**src/rtl/muldiv_ctrl_pkg.sv**
```systemverilog
// muldiv_ctrl_pkg
//   Shared encodings for the multiply/divide sequencer:
//     - MD_* operation encodings (MULT, MULTU, DIV, DIVU)
//     - FSM state encodings (MD_IDLE, MD_CALC, MD_FIX)
//     - small decode helpers for the op field
package muldiv_ctrl_pkg;

  // Operation encodings
  localparam logic [1:0] MD_MULT  = 2'b00;
  localparam logic [1:0] MD_MULTU = 2'b01;
  localparam logic [1:0] MD_DIV   = 2'b10;
  localparam logic [1:0] MD_DIVU  = 2'b11;

  // Sequencer states
  localparam logic [1:0] MD_IDLE  = 2'b00;
  localparam logic [1:0] MD_CALC  = 2'b01;
  localparam logic [1:0] MD_FIX   = 2'b10;

  // DIV/DIVU have op[1] set
  function automatic logic md_is_div(input logic [1:0] op);
    return op[1];
  endfunction

  // MULT/DIV (op[0] clear) treat operands as two's complement
  function automatic logic md_is_signed(input logic [1:0] op);
    return ~op[0];
  endfunction

endpackage

```
**src/rtl/muldiv_ctrl_if.sv**
```systemverilog
// muldiv_ctrl_if
//   Issue/result bundle between the EX stage and the mul/div sequencer.
//   master : EX-stage side (drives start/op/operands/flush/MT writes)
//   slave  : muldiv_ctrl (drives busy/done and the HI/LO registers)
//   Signals: start, op[1:0], rs_val, rt_val, flush, mthi, mtlo,
//            hi_wdata, lo_wdata -> slave ; busy, done, hi, lo -> master
interface muldiv_ctrl_if #(
  parameter int WIDTH = 32
);
  logic             start;
  logic [1:0]       op;
  logic [WIDTH-1:0] rs_val;
  logic [WIDTH-1:0] rt_val;
  logic             flush;
  logic             mthi;
  logic             mtlo;
  logic [WIDTH-1:0] hi_wdata;
  logic [WIDTH-1:0] lo_wdata;
  logic             busy;
  logic             done;
  logic [WIDTH-1:0] hi;
  logic [WIDTH-1:0] lo;

  modport master (
    output start, op, rs_val, rt_val, flush, mthi, mtlo, hi_wdata, lo_wdata,
    input  busy, done, hi, lo
  );

  modport slave (
    input  start, op, rs_val, rt_val, flush, mthi, mtlo, hi_wdata, lo_wdata,
    output busy, done, hi, lo
  );
endinterface

```
**src/rtl/muldiv_ctrl_step.sv**
```systemverilog
// muldiv_ctrl_step
//   One combinational iteration of the unsigned sequencer datapath.
//   Multiply: {a,b} = {acc, multiplier}; conditionally add m (multiplicand)
//             to acc when b[0] is set, then shift the WIDTH*2+1 value right.
//   Divide:   {a,b} = {remainder, quotient/dividend}; shift left by one,
//             trial-subtract m (divisor), keep the difference when it fits.
//   Ports: is_div_i, a_i, b_i, m_i -> a_o, b_o
module muldiv_ctrl_step #(
  parameter int WIDTH = 32
) (
  input  logic             is_div_i,
  input  logic [WIDTH-1:0] a_i,
  input  logic [WIDTH-1:0] b_i,
  input  logic [WIDTH-1:0] m_i,
  output logic [WIDTH-1:0] a_o,
  output logic [WIDTH-1:0] b_o
);

  logic [WIDTH:0] sum_s;
  logic [WIDTH:0] shifted_s;
  logic [WIDTH:0] diff_s;
  logic           fits_s;

  // Shift-add multiply step or restoring divide step
  always_comb begin
    if (b_i[0]) begin
      sum_s = {1'b0, a_i} + {1'b0, m_i};
    end else begin
      sum_s = {1'b0, a_i};
    end
    shifted_s = {a_i, b_i[WIDTH-1]};
    diff_s    = shifted_s - {1'b0, m_i};
    fits_s    = (shifted_s >= {1'b0, m_i});
    if (is_div_i) begin
      if (fits_s) begin
        a_o = diff_s[WIDTH-1:0];
        b_o = {b_i[WIDTH-2:0], 1'b1};
      end else begin
        a_o = shifted_s[WIDTH-1:0];
        b_o = {b_i[WIDTH-2:0], 1'b0};
      end
    end else begin
      // carry out of the add shifts down into acc, acc LSB into the multiplier
      a_o = sum_s[WIDTH:1];
      b_o = {sum_s[0], b_i[WIDTH-1:1]};
    end
  end

endmodule

```
**src/rtl/muldiv_ctrl.sv**
```systemverilog
// muldiv_ctrl
//   Multi-cycle MULT/MULTU/DIV/DIVU sequencer and owner of HI/LO.
//   IDLE -start-> CALC (WIDTH cycles) -> FIX (sign fix-up, HI/LO write) -> IDLE.
//   Signed ops iterate on magnitudes; FIX restores the signs.
//   Ports: clk, rst_n (async active-low), md (muldiv_ctrl_if.slave):
//     start/op/rs_val/rt_val issue, flush kill, mthi/mtlo/hi_wdata/lo_wdata
//     idle-only HI/LO writes, busy/done status, hi/lo results.
//   Option: define MULDIV_FAST_ZERO_EN to skip CALC for zero-result ops
//     (MULT* with a zero operand, DIV* with zero dividend and nonzero divisor).
module muldiv_ctrl
  import muldiv_ctrl_pkg::*;
#(
  parameter int WIDTH = 32
) (
  input  logic          clk,
  input  logic          rst_n,
  muldiv_ctrl_if.slave  md
);

  localparam int CNT_W = $clog2(WIDTH) + 1;

  logic [1:0]         state_q, state_d;
  logic [CNT_W-1:0]   cnt_q, cnt_d;
  logic [WIDTH-1:0]   a_q, a_d;       // acc / remainder
  logic [WIDTH-1:0]   b_q, b_d;       // multiplier / quotient
  logic [WIDTH-1:0]   m_q, m_d;       // multiplicand / divisor
  logic               div_q, div_d;
  logic               neg_q, neg_d;   // negate product or quotient
  logic               rneg_q, rneg_d; // negate remainder
  logic               dz_q, dz_d;     // divide by zero
  logic               busy_q, busy_d;
  logic               done_q, done_d;
  logic [WIDTH-1:0]   hi_q, hi_d;
  logic [WIDTH-1:0]   lo_q, lo_d;

  logic               op_div_s;
  logic               sa_s;
  logic               sb_s;
  logic [WIDTH-1:0]   mag_a_s;
  logic [WIDTH-1:0]   mag_b_s;
  logic               fast_zero_s;
  logic [WIDTH-1:0]   step_a_s;
  logic [WIDTH-1:0]   step_b_s;
  logic [2*WIDTH-1:0] prod_s;
  logic [2*WIDTH-1:0] prod_fix_s;
  logic [WIDTH-1:0]   quo_fix_s;
  logic [WIDTH-1:0]   rem_fix_s;

  assign op_div_s = md_is_div(md.op);
  assign sa_s     = md_is_signed(md.op) & md.rs_val[WIDTH-1];
  assign sb_s     = md_is_signed(md.op) & md.rt_val[WIDTH-1];

`ifdef MULDIV_FAST_ZERO_EN
  assign fast_zero_s = op_div_s
                     ? ((md.rs_val == {WIDTH{1'b0}}) && (md.rt_val != {WIDTH{1'b0}}))
                     : ((md.rs_val == {WIDTH{1'b0}}) || (md.rt_val == {WIDTH{1'b0}}));
`else
  assign fast_zero_s = 1'b0;
`endif

  // Operand magnitudes (the most negative value maps onto itself, unsigned-correct)
  always_comb begin
    if (sa_s) begin
      mag_a_s = {WIDTH{1'b0}} - md.rs_val;
    end else begin
      mag_a_s = md.rs_val;
    end
    if (sb_s) begin
      mag_b_s = {WIDTH{1'b0}} - md.rt_val;
    end else begin
      mag_b_s = md.rt_val;
    end
  end

  muldiv_ctrl_step #(.WIDTH(WIDTH)) u_step (
    .is_div_i (div_q),
    .a_i      (a_q),
    .b_i      (b_q),
    .m_i      (m_q),
    .a_o      (step_a_s),
    .b_o      (step_b_s)
  );

  // Sign fix-up of the finished magnitudes
  always_comb begin
    prod_s = {a_q, b_q};
    if (neg_q) begin
      prod_fix_s = {(2*WIDTH){1'b0}} - prod_s;
    end else begin
      prod_fix_s = prod_s;
    end
    if (dz_q) begin
      quo_fix_s = {WIDTH{1'b1}};
    end else if (neg_q) begin
      quo_fix_s = {WIDTH{1'b0}} - b_q;
    end else begin
      quo_fix_s = b_q;
    end
    // with a zero divisor the remainder iterates to |rs|; restoring its sign gives raw rs
    if (rneg_q) begin
      rem_fix_s = {WIDTH{1'b0}} - a_q;
    end else begin
      rem_fix_s = a_q;
    end
  end

  // Next-state: FSM, counter, datapath loads/steps and HI/LO writes
  always_comb begin
    state_d = state_q;
    cnt_d   = cnt_q;
    a_d     = a_q;
    b_d     = b_q;
    m_d     = m_q;
    div_d   = div_q;
    neg_d   = neg_q;
    rneg_d  = rneg_q;
    dz_d    = dz_q;
    busy_d  = busy_q;
    done_d  = 1'b0;
    hi_d    = hi_q;
    lo_d    = lo_q;
    case (state_q)
      MD_IDLE: begin
        if (md.start) begin
          // start beats a same-cycle MT write and a same-cycle flush
          div_d  = op_div_s;
          neg_d  = sa_s ^ sb_s;
          rneg_d = op_div_s & sa_s;
          dz_d   = op_div_s & (md.rt_val == {WIDTH{1'b0}});
          a_d    = {WIDTH{1'b0}};
          cnt_d  = {CNT_W{1'b0}};
          busy_d = 1'b1;
          if (op_div_s) begin
            b_d = mag_a_s;
            m_d = mag_b_s;
          end else begin
            b_d = mag_b_s;
            m_d = mag_a_s;
          end
          if (fast_zero_s) begin
            // zeroed magnitudes make FIX produce HI=LO=0
            b_d     = {WIDTH{1'b0}};
            neg_d   = 1'b0;
            rneg_d  = 1'b0;
            dz_d    = 1'b0;
            state_d = MD_FIX;
          end else begin
            state_d = MD_CALC;
          end
        end else begin
          busy_d = 1'b0;
          if (md.mthi) begin
            hi_d = md.hi_wdata;
          end else begin
            hi_d = hi_q;
          end
          if (md.mtlo) begin
            lo_d = md.lo_wdata;
          end else begin
            lo_d = lo_q;
          end
        end
      end
      MD_CALC: begin
        if (md.flush) begin
          state_d = MD_IDLE;
          busy_d  = 1'b0;
          cnt_d   = {CNT_W{1'b0}};
        end else begin
          a_d = step_a_s;
          b_d = step_b_s;
          if (cnt_q == CNT_W'(WIDTH - 1)) begin
            state_d = MD_FIX;
            cnt_d   = {CNT_W{1'b0}};
          end else begin
            cnt_d = cnt_q + CNT_W'(1);
          end
        end
      end
      MD_FIX: begin
        state_d = MD_IDLE;
        busy_d  = 1'b0;
        if (md.flush) begin
          hi_d = hi_q;
          lo_d = lo_q;
        end else begin
          done_d = 1'b1;
          if (div_q) begin
            hi_d = rem_fix_s;
            lo_d = quo_fix_s;
          end else begin
            hi_d = prod_fix_s[2*WIDTH-1:WIDTH];
            lo_d = prod_fix_s[WIDTH-1:0];
          end
        end
      end
      default: begin
        state_d = MD_IDLE;
        busy_d  = 1'b0;
        cnt_d   = {CNT_W{1'b0}};
      end
    endcase
  end

  // State and result registers, cleared asynchronously
  always_ff @(posedge clk or negedge rst_n) begin
    if (!rst_n) begin
      state_q <= MD_IDLE;
      cnt_q   <= {CNT_W{1'b0}};
      a_q     <= {WIDTH{1'b0}};
      b_q     <= {WIDTH{1'b0}};
      m_q     <= {WIDTH{1'b0}};
      div_q   <= 1'b0;
      neg_q   <= 1'b0;
      rneg_q  <= 1'b0;
      dz_q    <= 1'b0;
      busy_q  <= 1'b0;
      done_q  <= 1'b0;
      hi_q    <= {WIDTH{1'b0}};
      lo_q    <= {WIDTH{1'b0}};
    end else begin
      state_q <= state_d;
      cnt_q   <= cnt_d;
      a_q     <= a_d;
      b_q     <= b_d;
      m_q     <= m_d;
      div_q   <= div_d;
      neg_q   <= neg_d;
      rneg_q  <= rneg_d;
      dz_q    <= dz_d;
      busy_q  <= busy_d;
      done_q  <= done_d;
      hi_q    <= hi_d;
      lo_q    <= lo_d;
    end
  end

  assign md.busy = busy_q;
  assign md.done = done_q;
  assign md.hi   = hi_q;
  assign md.lo   = lo_q;

endmodule

```
**src/flat_wrapper.sv**
```systemverilog
// flat-port wrapper written by rule: the top's interface ports become plain ports
module muldiv_ctrl_flat import muldiv_ctrl_pkg::*;
#(
  parameter int WIDTH = 32
)
  (clk, rst_n, md_start, md_op, md_rs_val, md_rt_val, md_flush, md_mthi, md_mtlo, md_hi_wdata, md_lo_wdata, md_busy, md_done, md_hi, md_lo);
  muldiv_ctrl_if #(.WIDTH(WIDTH)) md_i ();
  input  logic clk;
  input  logic rst_n;
  input wire logic [$bits(md_i.start)-1:0] md_start;
  input wire logic [$bits(md_i.op)-1:0] md_op;
  input wire logic [$bits(md_i.rs_val)-1:0] md_rs_val;
  input wire logic [$bits(md_i.rt_val)-1:0] md_rt_val;
  input wire logic [$bits(md_i.flush)-1:0] md_flush;
  input wire logic [$bits(md_i.mthi)-1:0] md_mthi;
  input wire logic [$bits(md_i.mtlo)-1:0] md_mtlo;
  input wire logic [$bits(md_i.hi_wdata)-1:0] md_hi_wdata;
  input wire logic [$bits(md_i.lo_wdata)-1:0] md_lo_wdata;
  output wire logic [$bits(md_i.busy)-1:0] md_busy;
  output wire logic [$bits(md_i.done)-1:0] md_done;
  output wire logic [$bits(md_i.hi)-1:0] md_hi;
  output wire logic [$bits(md_i.lo)-1:0] md_lo;
  assign md_i.start = md_start;
  assign md_i.op = md_op;
  assign md_i.rs_val = md_rs_val;
  assign md_i.rt_val = md_rt_val;
  assign md_i.flush = md_flush;
  assign md_i.mthi = md_mthi;
  assign md_i.mtlo = md_mtlo;
  assign md_i.hi_wdata = md_hi_wdata;
  assign md_i.lo_wdata = md_lo_wdata;
  assign md_busy = md_i.busy;
  assign md_done = md_i.done;
  assign md_hi = md_i.hi;
  assign md_lo = md_i.lo;
  muldiv_ctrl #(.WIDTH(WIDTH)) u_core (.clk(clk), .rst_n(rst_n), .md(md_i));
endmodule
```
**config.mk**
```make
export PLATFORM = asap7
export DESIGN_NAME = muldiv_ctrl_flat
export DESIGN_NICKNAME = d
export VERILOG_FILES = /design/src/rtl/muldiv_ctrl_pkg.sv /design/src/rtl/muldiv_ctrl_if.sv /design/src/rtl/muldiv_ctrl_step.sv /design/src/rtl/muldiv_ctrl.sv /design/src/flat_wrapper.sv
export SDC_FILE = /design/constraint.sdc
export NUM_CORES = 1
export LEC_CHECK = 0
export BUFFER_PORTS_ARGS = -buffer_cell BUFx2_ASAP7_75t_R
export CORE_MARGIN = 1.2
export CORE_UTILIZATION = 51
export CORNER = BC
export DETAILED_ROUTE_END_ITERATION = 8
export PLACE_DENSITY = 0.72
export SLEW_MARGIN = 0
export SYNTH_ARGS = -nofsm -noshare
export SYNTH_HDL_FRONTEND = slang
export SYNTH_SLANG_ARGS = --single-unit
```
**constraint.sdc**
```tcl
# times in ps, capacitances in fF
create_clock -name clk -period 720 [get_ports clk]
set_input_delay 144 -clock clk [delete_from_list [all_inputs] [get_ports clk]]
set_output_delay 144 -clock clk [all_outputs]
set_load 0.5 [all_outputs]
```
# Word-level counts from Yosys, hierarchy flattened
# Index checks and enable logic that the tools add are counted.
# totals
ff_bits,174
romBits,0
word_cells,92
input_bits,136
out_inout_bits,66
latchBits,0
mem_count,0
mem_bits_rw,0
# op_classes
shift,0
n_lt_le_gt_ge,1
addsub,8
reduce_logical,10
n_mul,0
eq_ne,11
n_div,0
n_bitwise,7
muxes,42
# ops
operator,n
32-bit two-way mux,22
32-bit one-hot mux with 2 select lines,4
"1-bit by 32-bit subtractor with 32-bit output, first input constant",4
64-bit two-way mux,1
"1-bit by 64-bit subtractor with 64-bit output, first input constant",1
32-bit by 32-bit adder with 33-bit output,1
33-bit by 32-bit >= comparator with 1-bit output,1
33-bit two-way mux,1
32-bit zero test,1
32-bit subtractor,1
6-bit two-way mux,3
6-bit one-hot mux with 3 select lines,1
"2-bit inequality test, second input constant",7
4-bit AND reduction,2
"6-bit by 1-bit adder with 6-bit output, second input constant",1
"6-bit by 5-bit equality test with 1-bit output, second input constant",1
2-bit two-way mux,3
2-bit AND reduction,3
1-bit two-way mux,5
1-bit AND,4
2-bit one-hot mux with 2 select lines,1
2-bit nonzero test,2
"3-bit by 2-bit inequality test with 1-bit output, second input constant",1
3-bit AND reduction,1
6 further kinds,7

# Longest topological paths before layout
# Gate-level depths: netlist (run 1).
# depth
depth_word,6
ltp_mapped,14
depth_no_buf,12

# Hierarchy
# Synthesis (run 1) repeated with hierarchy kept, for this count alone.
# unflattened
hier_cells,2511
area_unflattened_um2,303.016
# by_module_without_submodules
module,area_each_um2,seq_area_each_um2,instances,cells_each
muldiv_ctrl,189.132,65.960,1,1456
muldiv_ctrl_step,113.884,0.000,1,1055

# Least setup slack after synthesis (run 1)
# Ideal clock, no wire load.
# synth_timing
path_kind,input port to flip-flop
startpoint,in md_rs_val[4]
endpoint,reg u_core.b_q[30]
cell_stages,10
n_path_buf,0
setup_time_ps,14.7
path_slack_ps,276.3
t_arrival_ps,429.0
path_cell_list,OR5x1 OR5x1 OR4x1 OR4x1 OR3x1 OA21x2 AO21x1 XOR2x2 AND3x1 OA21x2
# synth_between
elab_chain_cells,5
# synth_lines
item,line,text
from (decl),flat_wrapper.sv:12,input wire logic [$bits(md_i.rs_val)-1:0] md_rs_val;
1-bit by 32-bit subtractor with 32-bit output,muldiv_ctrl.sv:64,mag_a_s = {WIDTH{1'b0}} - md.rs_val;
32-bit two-way mux,muldiv_ctrl.sv:63,if (sa_s) begin
32-bit two-way mux,muldiv_ctrl.sv:133,if (op_div_s) begin
32-bit two-way mux,muldiv_ctrl.sv:124,if (md.start) begin
32-bit one-hot mux with 2 select lines,muldiv_ctrl.sv:122,case (state_q)
to (signal assigned),muldiv_ctrl.sv:211,b_q <= {WIDTH{1'b0}};
to (decl),muldiv_ctrl.sv:25,"logic [WIDTH-1:0] b_q, b_d;"
# No other way between the ends. The select of a mux whose other input is x is not followed.
# A chain may end at the register's enable or synchronous reset.

# Worst setup path in the final report (run 1)
# layout_timing
startpoint,reg u_core.a_q[11]
endpoint,reg u_core.a_q[28]
# layout_between
elab_chain_cells,5
elab_cells_between_ends,8
classes_between,2 x add/sub; 1 x order compare; 5 x mux
# layout_lines
item,line,text
from (decl),muldiv_ctrl.sv:24,"logic [WIDTH-1:0] a_q, a_d;"
from (signal assigned),muldiv_ctrl.sv:210,a_q <= {WIDTH{1'b0}};
"32-bit by 32-bit adder with 33-bit output, or another cell as far along",muldiv_ctrl_step.sv:27,"sum_s = {1'b0, a_i} + {1'b0, m_i};"
33-bit two-way mux / 32-bit two-way mux (equally long branches),"muldiv_ctrl_step.sv:26, muldiv_ctrl_step.sv:35",
32-bit two-way mux *,muldiv_ctrl_step.sv:34,if (is_div_i) begin
32-bit two-way mux *,muldiv_ctrl.sv:165,if (md.flush) begin
32-bit one-hot mux with 2 select lines *,muldiv_ctrl.sv:122,
# Mark *: on every way between the ends. The rest lies on a longest branch, timed or not. The select of a mux whose other input is x is not followed.

==> key figures, run 1 <==
Clock tree
  – H-tree Lvls: 4
  – Clock Sinks: 174
  – Post_cts resized: 0
  – CTS root buffer: BUFx8
  – Worst skew pair latency: around 67 ps
  – TritonCTS buffer count: 17
  – CTS tree: built
  – Hold_buf cts: 0
  – Setup Fix Bufs, Post-CTS: 0
  – Clock Tree Buf Depth: 2
  – Clock transition at path regs: between 10 and 15 ps

Floorplan
  – I/O pin count: 202
  – Die W: 25.9 um
  – Die height: 25.9 um
  – Row count: 86
  – Initial core utilization: about half
  – Total die area: between 600 and 700 um^2
  – Placeable Area: 545 um^2

Synthesis
  – Ys Warns: 1
  – Synth top area cells: DFFASRHQNx1 (23%), XNOR2x2 (13%), AO21x1 (6.9%), OA21x2 (6.5%), BUFx2 (4.6%)
  – Synth Instances: ~2,300
  – Synth top cells by count: XNOR2x2 (225), AO21x1 (222), INVx1 (182)
  – Leading area contributor after synthesis: DFFASRHQNx1
  – Ys flop type: DFFASRHQNx1
  – Asr flop ratio synth: 100%
  – Area share of the largest cell type after synthesis: about a quarter
  – Register area share after synthesis: 23.3%
  – Most common cell in the netlist: XNOR2x2
  – Seq cells post-synth: about 170
  – Synthesized area: ~280 um^2
  – Post-Syn Area per Cell: approximately 0.12 um^2
  – Yosys cell types: 40

Power and ir drop
  – Clk pwr share: 12.9%
  – Sequential share of power: ~22%
  – Leakage: between 0.15 and 0.2 uW
  – Sw Ratio: between 40% and 50%
  – Worst VDD drop: 0.00360 V
  – Pwr Density: between 10,000 and 15,000 mW/mm^2
  – P_sw: 1420 uW
  – Int Power: approximately 1900 uW
  – Combinational share of power: roughly two thirds

Cells and area
  – Fillers: between 2,000 and 3,000
  – Area growth from synthesis to layout: 8.28%
  – Antenna diode count: 0
  – Layout Cells excl Fill: between 2,000 and 3,000
  – Nets: approximately 2,700
  – Share of layout cells above drive strength 1: 44.4%

Global route
  – First-pass GRT wire length: about 12 mm
  – GRT Util Overall: between 10 and 15%
  – Grt total ovfl: 0
  – Vias in the first global route: around 20,000
  – Largest net degree at the start of global routing: 80

STA
  – Fin worst setup slack: approximately 260 ps
  – Final Critical Period: approximately 460 ps
  – RSZ-0062 raised after global routing: no
  – Final hold violations: 0
  – Setup total negative slack: 0 ps
  – Worst rel slew slack: approximately 17%
  – Peak Freq: approximately 2200 MHz
  – Setup violators final: 0
  – WHS: a little under 40 ps
  – Clock skew: between 9 and 10 ps
  – Max-slew violations: 0
  – Worst slew pin tran: 264 ps
  – Period utilization: approximately 63%

Placed design
  – Detailed Place HPWL: around 6 mm
  – Placer Congestion: 0.636
  – Placement Setup Slack: roughly 240 ps
  – PortBufs: 201
  – Inst Count DP: around 2,700

Critical path
  – Req. time, crit path: between 700 and 800 ps
  – Startpoint types: flip-flop
  – Slowest Stage Delay on Critical Path: around 83 ps
  – Cells along the critical path: INVx1, OA211x2, AO21x1, OA21x2, OA211x2, AOI211x1, OA211x2, OR4x1, XNOR2x2, AO221x1
  – Worst Setup Path Type: reg -> reg
  – Critical Path Fanout Max: between 40 and 50
  – CP endpoint kind: flip-flop
  – Slowest CP cell: DFFASRHQNx1
  – WP data arrival: just over 500 ps
  – CP most frequent cell: OA211x2

Detailed routing
  – Via density: about 8.6
  – DRC: 0
  – DRT antenna net count: 0
  – Drt first-iter violations: about 680
  – WL final: between 7 and 8 mm
  – DR pass1 iterations: 4
  – Via count: between 20,000 and 25,000
  – DR WL/cell: just under 3 um

Outcome
  – Status: completed

Worst hold path
  – Class of the tightest hold or removal check: reg -> reg

Flow run
  – Max Cap Violations: 0
==> stage by stage <==
stage / area (um^2) / power [uW] / utilization [%]
floorplan: 290 / 2620 / -
global placement: 298 / 2880 / 54.6
CTS: 306 / 3330 / 56.2
detailed placement: 298 / 2890 / 54.6
global route: 306 / 3450 / 56.2
finish: 306 / 3370 / 56.2
==> cell type report <==
type	instances	area (um^2)	area share (%)
Clock inverter	14	3.06	1.00
Inverter	182	7.96	2.60
Multi-Input combinational cell	1754	196	63.9
Tap cell	172	5.02	1.64
Sequential cell	174	66.0	21.5
Timing Repair Buffer	209	15.4	5.02
Tie cell	174	7.61	2.49
Clock buffer	18	5.48	1.79
==> worst max-delay path: cells and delay by family (launching register included) <==
family	cells	cell delay, ps
AOI/OAI and AO/OA	7	203
xor gates and xnor gates	1	23
buffers and inverters	1	52
DFF	1	83
and+or+nand+nor	1	51
==> cell usage in the layout (no fill, tap or decap), types with 13 or more instances in the layout <==
master	n
AND2x2	147
AND3x1	83
AND4x1	42
AND5x1	13
AO21x1	222
AO221x1	34
AO222x2	20
AO22x1	14
AO32x1	17
AOI21x1	27
BUFx16f	16
BUFx2	200
DFFASRHQNx1	174
INVx1	182
MAJx2	40
NAND2x1	128
NOR2x1	107
OA211x2	88
OA21x2	181
OA22x2	39
OAI21x1	34
OR2x2	66
OR3x1	85
OR4x1	31
TIEHIx1	174
XNOR2x2	225
XOR2x2	58
==> power groups by stage <==
| stage | clock network (uW) | logic (uW) | registers, uW |
|---|---|---|---|
| finish | 434 | 2180 | 751 |
| global route | 448 | 2240 | 757 |
| CTS | 435 | 2150 | 742 |
| detailed placement | 0 | 2150 | 749 |
| global placement | 0 | 2130 | 747 |
| floorplan | 0 | 2070 | 550 |
==> cell families (layout without fill, tap and decap cells) <==
family	count (synthesis)	count (layout)	share of synthesized area, %
AO/OA/AOI/OAI	711	711	28.2
XOR/XNOR	283	283	16.0
adder cells (fa/ha/maj)	42	42	2.00
buffers and inverters	361	423	7.44
flip-flops	174	174	23.3
other	1	174	0.0155
AND/OR/NAND/NOR	718	718	23.0
==> registers in the layout (all words and copies together) (netlist names) <==
name,cells
u_core.div_q,1
u_core.md.hi,32
u_core.a_q,32
u_core.cnt_q,6
u_core.state_q,2
u_core.md.done,1
u_core.rneg_q,1
u_core.md.busy,1
u_core.dz_q,1
u_core.b_q,32
u_core.neg_q,1
u_core.m_q,32
u_core.md.lo,32
==> layer usage <==
layer	vias to the layer above	share of wire, %	track usage, %	wire (um)
M1	8274	-	-	-
M2	12700	35	32.1	2790
M3	1953	48	27.1	3790
M4	225	15	5.08	1160
M5	2	2.9	3.06	231
M6	2	0	0	0
M7	-	0	0	0
==> worst paths after layout <==
path,from,endpoint,slack [ps],cells after the start
worst max-delay path,u_core.a_q[11],u_core.a_q[28],264,10
worst min-delay path,u_core.cnt_q[5],u_core.cnt_q[5],39,1
worst max register to register,u_core.a_q[11],u_core.a_q[28],264,10
worst min register to register,u_core.cnt_q[5],u_core.cnt_q[5],39,1
max in group asynchronous,rst_n,u_core.md.hi[20],475,2
min in group asynchronous,rst_n,u_core.cnt_q[3],99,1
Power figures use the tool's default switching activity.
==> run 2: changes to the inputs <==
--- a/config.mk
+++ b/config.mk
@@ -5,6 +5,7 @@
 export SDC_FILE = /design/constraint.sdc
 export NUM_CORES = 1
 export LEC_CHECK = 0
+export ABC_AREA = 1
 export BUFFER_PORTS_ARGS = -buffer_cell BUFx2_ASAP7_75t_R
 export CORE_MARGIN = 1.2
 export CORE_UTILIZATION = 51
==> constraint.sdc (replaced) <==
# times in ps, capacitances in fF
create_clock -name clk -period 440 [get_ports clk]
set_input_delay 88 -clock clk [delete_from_list [all_inputs] [get_ports clk]]
set_output_delay 88 -clock clk [all_outputs]
set_load 0.5 [all_outputs]
==> run 2 against run 1 <==
Against the previous run: die area increased by 9.7%; fmax increased by 16%; largest power group unchanged; final cell count increased by 19%; utilization about the same; non-clock buffer count increased by 35; sequential cell count unchanged; final area increased by 11%; synthesized area increased by 11%; critical endpoint is now u_core.a_q[7]; sequential share of layout area decreased by 2.2 points; first-iteration DRC count decreased by 21%.
==> key figures, run 2 <==
Outcome
  – Status: completed (unchanged)

Cells and area
  – Nets: 3,156 (was 2,650)
  – Share of layout cells above drive strength 1: 25.9% (was 44.4%)
  – Area growth from synthesis to layout: 9.01% (was 8.28%)
  – Layout Cells excl Fill: 3,213 (was 2,697)
  – Most frequent cells in the layout: INVx1 (374), NAND2x1 (303), NOR2x1 (299) (was XNOR2x2 (225), AO21x1 (222), BUFx2 (200))
  – Design area: 341 um^2 (was 306 um^2)
  – Most common cell after layout, fill and taps aside: INVx1 (was XNOR2x2)
  – Antenna diode count: 0 (unchanged)

Detailed routing
  – DRT antenna net count: 0 (unchanged)
  – Top routing layer used: M7
  – DR WL/cell: 2.72 um (was 2.96 um)
  – DR pass1 iterations: 4 (unchanged)
  – Routed wl M3: 4.27 mm (was 3.79 mm)
  – WL final: 8.74 mm (was 7.98 mm)
  – Via count: 25,600 (was 23,200)
  – DR WL M4: 1.12 mm (was 1.16 mm)
  – DRT M2 WL: 3.04 mm (was 2.79 mm)
  – DRC: 0 (unchanged)
  – Via density: 7.97 (was 8.60)
  – Drt first-iter violations: 533 (was 678)

Placed design
  – PortBufs: 201 (unchanged)
  – Inst Count DP: 3,181 (was 2,665)
  – Placer Congestion: 0.630 (was 0.636)
  – Dpl cell area: 333 um^2 (was 298 um^2)
  – Detailed Place HPWL: 7.08 mm (was 6.02 mm)

STA
  – Final Critical Period: 395 ps (was 456 ps)
  – Setup violators final: 0 (unchanged)
  – Period utilization: 89.7% (was 63.4%)
  – Peak Freq: 2530 MHz (was 2190 MHz)
  – Final hold violations: 0 (unchanged)
  – Clock skew: 11.2 ps (was 9.01 ps)
  – Worst rel slew slack: 33.0% (was 17.4%)
  – RSZ-0062 raised after global routing: no (unchanged)
  – Max-slew violations: 0 (unchanged)
  – Worst slew pin tran: 214 ps (was 264 ps)
  – Setup total negative slack: 0 ps (unchanged)

Floorplan
  – Die height: 27.2 um (was 25.9 um)
  – Row count: 91 (was 86)
  – Die W: 27.2 um (was 25.9 um)
  – Placeable Area: 608 um^2 (was 545 um^2)
  – Initial core utilization: 51.5% (was 51.9%)
  – I/O pin count: 202 (unchanged)
  – Total die area: 739 um^2 (was 673 um^2)

Global route
  – Largest net degree at the start of global routing: 82 (was 80)
  – GRT Util Overall: 14.0% (was 13.8%)
  – First-pass GRT wire length: 13.0 mm (was 11.6 mm)
  – Grt total ovfl: 0 (unchanged)
  – Vias in the first global route: 23,000 (was 19,800)

Synthesis
  – Synth top area cells: DFFASRHQNx1 (21%), OAI21x1 (8.9%), AOI21x1 (8.8%), NAND2x1 (8.5%), NOR2x1 (8.4%) (was DFFASRHQNx1 (23%), XNOR2x2 (13%), AO21x1 (6.9%), OA21x2 (6.5%), BUFx2 (4.6%))
  – Ys Warns: 1 (unchanged)
  – Register area share after synthesis: 21.1% (was 23.3%)
  – Leading area contributor after synthesis: DFFASRHQNx1 (unchanged)
  – Seq cells post-synth: 174 (unchanged)
  – Synth Instances: 2,732 (was 2,290)
  – Synth top cells by count: INVx1 (374), NAND2x1 (303), NOR2x1 (301) (was XNOR2x2 (225), AO21x1 (222), INVx1 (182))
  – Synthesized area: 313 um^2 (was 283 um^2)
  – Ys flop type: DFFASRHQNx1 (unchanged)
  – Yosys cell types: 43 (was 40)
  – Asr flop ratio synth: 100% (unchanged)
  – Most common cell in the netlist: INVx1 (was XNOR2x2)
  – Area share of the largest cell type after synthesis: 21.1% (was 23.3%)
  – Post-Syn Area per Cell: 0.115 um^2 (was 0.124 um^2)

Critical path
  – Startpoint types: flip-flop (unchanged)
  – Critical Path Fanout Max: 32 (was 41)
  – CP endpoint kind: flip-flop (unchanged)
  – Worst R2R Path Depth: 12 (was 10)
  – Req. time, crit path: 484 ps (was 767 ps)
  – Worst Setup Path Type: reg -> reg (unchanged)
  – Worst r2r dst: u_core.a_q[7] (was u_core.a_q[28])
  – RR Startpoint: u_core.a_q[21] (was u_core.a_q[11])
  – WP data arrival: 439 ps (was 503 ps)
  – Setup slack, reg-to-reg: 45 ps (was 264 ps)

Clock tree
  – TritonCTS buffer count: 17 (unchanged)
  – Clock Tree Buf Depth: 2 (unchanged)
  – H-tree Lvls: 4 (unchanged)
  – Clock Sinks: 174 (unchanged)
  – CTS tree: built (unchanged)
  – Setup Fix Bufs, Post-CTS: 0 (unchanged)
  – Hold_buf cts: 0 (unchanged)
  – CTS root buffer: BUFx8 (unchanged)
  – Post_cts resized: 0 (unchanged)
  – Clock transition at path regs: 11 ps (was 13 ps)
  – Worst skew pair latency: 68 ps (was 67 ps)

Power and ir drop
  – Pwr Density: 24,000 mW/mm^2 (was 11,000 mW/mm^2)
  – Worst VDD drop: 0.00835 V (was 0.00360 V)
  – Leakage: 0.194 uW (was 0.191 uW)

Worst hold path
  – Class of the tightest hold or removal check: in -> async (was reg -> reg)

Flow run
  – Max Cap Violations: 0 (unchanged)
[run 2: changes by cell type after synthesis, sizes merged, moves of 61 or more]
cell / before / now
XNOR2: 225 / 69
AOI21: 27 / 237
OR3: 85 / 3
OAI21: 34 / 239
OA21: 181 / 106
OA211: 88 / 6
XOR2: 58 / 119
INV: 182 / 382
NOR2: 107 / 304
NAND2: 128 / 308
[run 2: critical path, cell delays in order, from the launching register on]
cell         delay (ps)
DFFASRHQNx1          77
XNOR2x1              40
AND2x2               22
AND2x4               16
NAND2x1               9
OR2x2                19
NOR2x1               12
OAI21x1              13
NAND2x2              48
INVx4                50
NAND2x1              25
AOI21x1              12
OAI21x1              10
[run 2: worst max path at each step]
stage / start / to
global route: u_core.a_q[21] / u_core.a_q[17]
global placement: u_core.a_q[21] / u_core.a_q[15]
CTS: u_core.a_q[21] / u_core.a_q[14]
detailed placement: u_core.a_q[21] / u_core.a_q[15]
finish: u_core.a_q[21] / u_core.a_q[7]
floorplan: md_rs_val[2] / u_core.b_q[24]
[run 2: cells by family after synthesis]
logic type / synth area share (%)
AND/OR/NAND/NOR: 27.1
AO/OA/AOI/OAI: 31.9
XOR/XNOR: 9.66
flip-flops: 21.1
adder cells (fa/ha/maj): 1.01
buffers and inverters: 9.21
other: 0.0140
[run 2: power by group]
| part | internal (uW) | switching [uW] |
|---|---|---|
| Clock | 406 | 305 |
| Combinational | 2590 | 3490 |
| Sequential | 960 | 438 |
| Total | 3960 | 4230 |
[run 2: metal layers]
layer	up-vias	GRT usage [%]
M1	9277	-
M3	2063	28.7
M5	8	3.18
M6	2	0.00836
M2	14000	32.0
M4	247	4.44
M7	-	0.0985
[run 2: cell type report]
cell class | instances | area (um^2)
fill | 3314 | 266
multi-input combinational | 2025 | 218
sequential | 174 | 66.0
timing repair buffer | 244 | 18.8
inverter | 382 | 16.9
tie | 174 | 7.61
clock buffer | 20 | 5.85
tap | 182 | 5.31
clock inverter | 12 | 2.52
[run 2: metrics by stage]
| step | setup WS (ps) | power (uW) | util (%) | hold WS (ps) |
|---|---|---|---|---|
| floorplan | 152 | 6600 | - | 36.3 |
| global placement | 66.8 | 7330 | 54.8 | 38.0 |
| detailed placement | 60.1 | 7380 | 54.8 | 38.1 |
| CTS | 55.0 | 8100 | 56.2 | 33.2 |
| global route | 36.6 | 8420 | 56.2 | 32.1 |
| finish | 45.4 | 8190 | 56.2 | 33.8 |
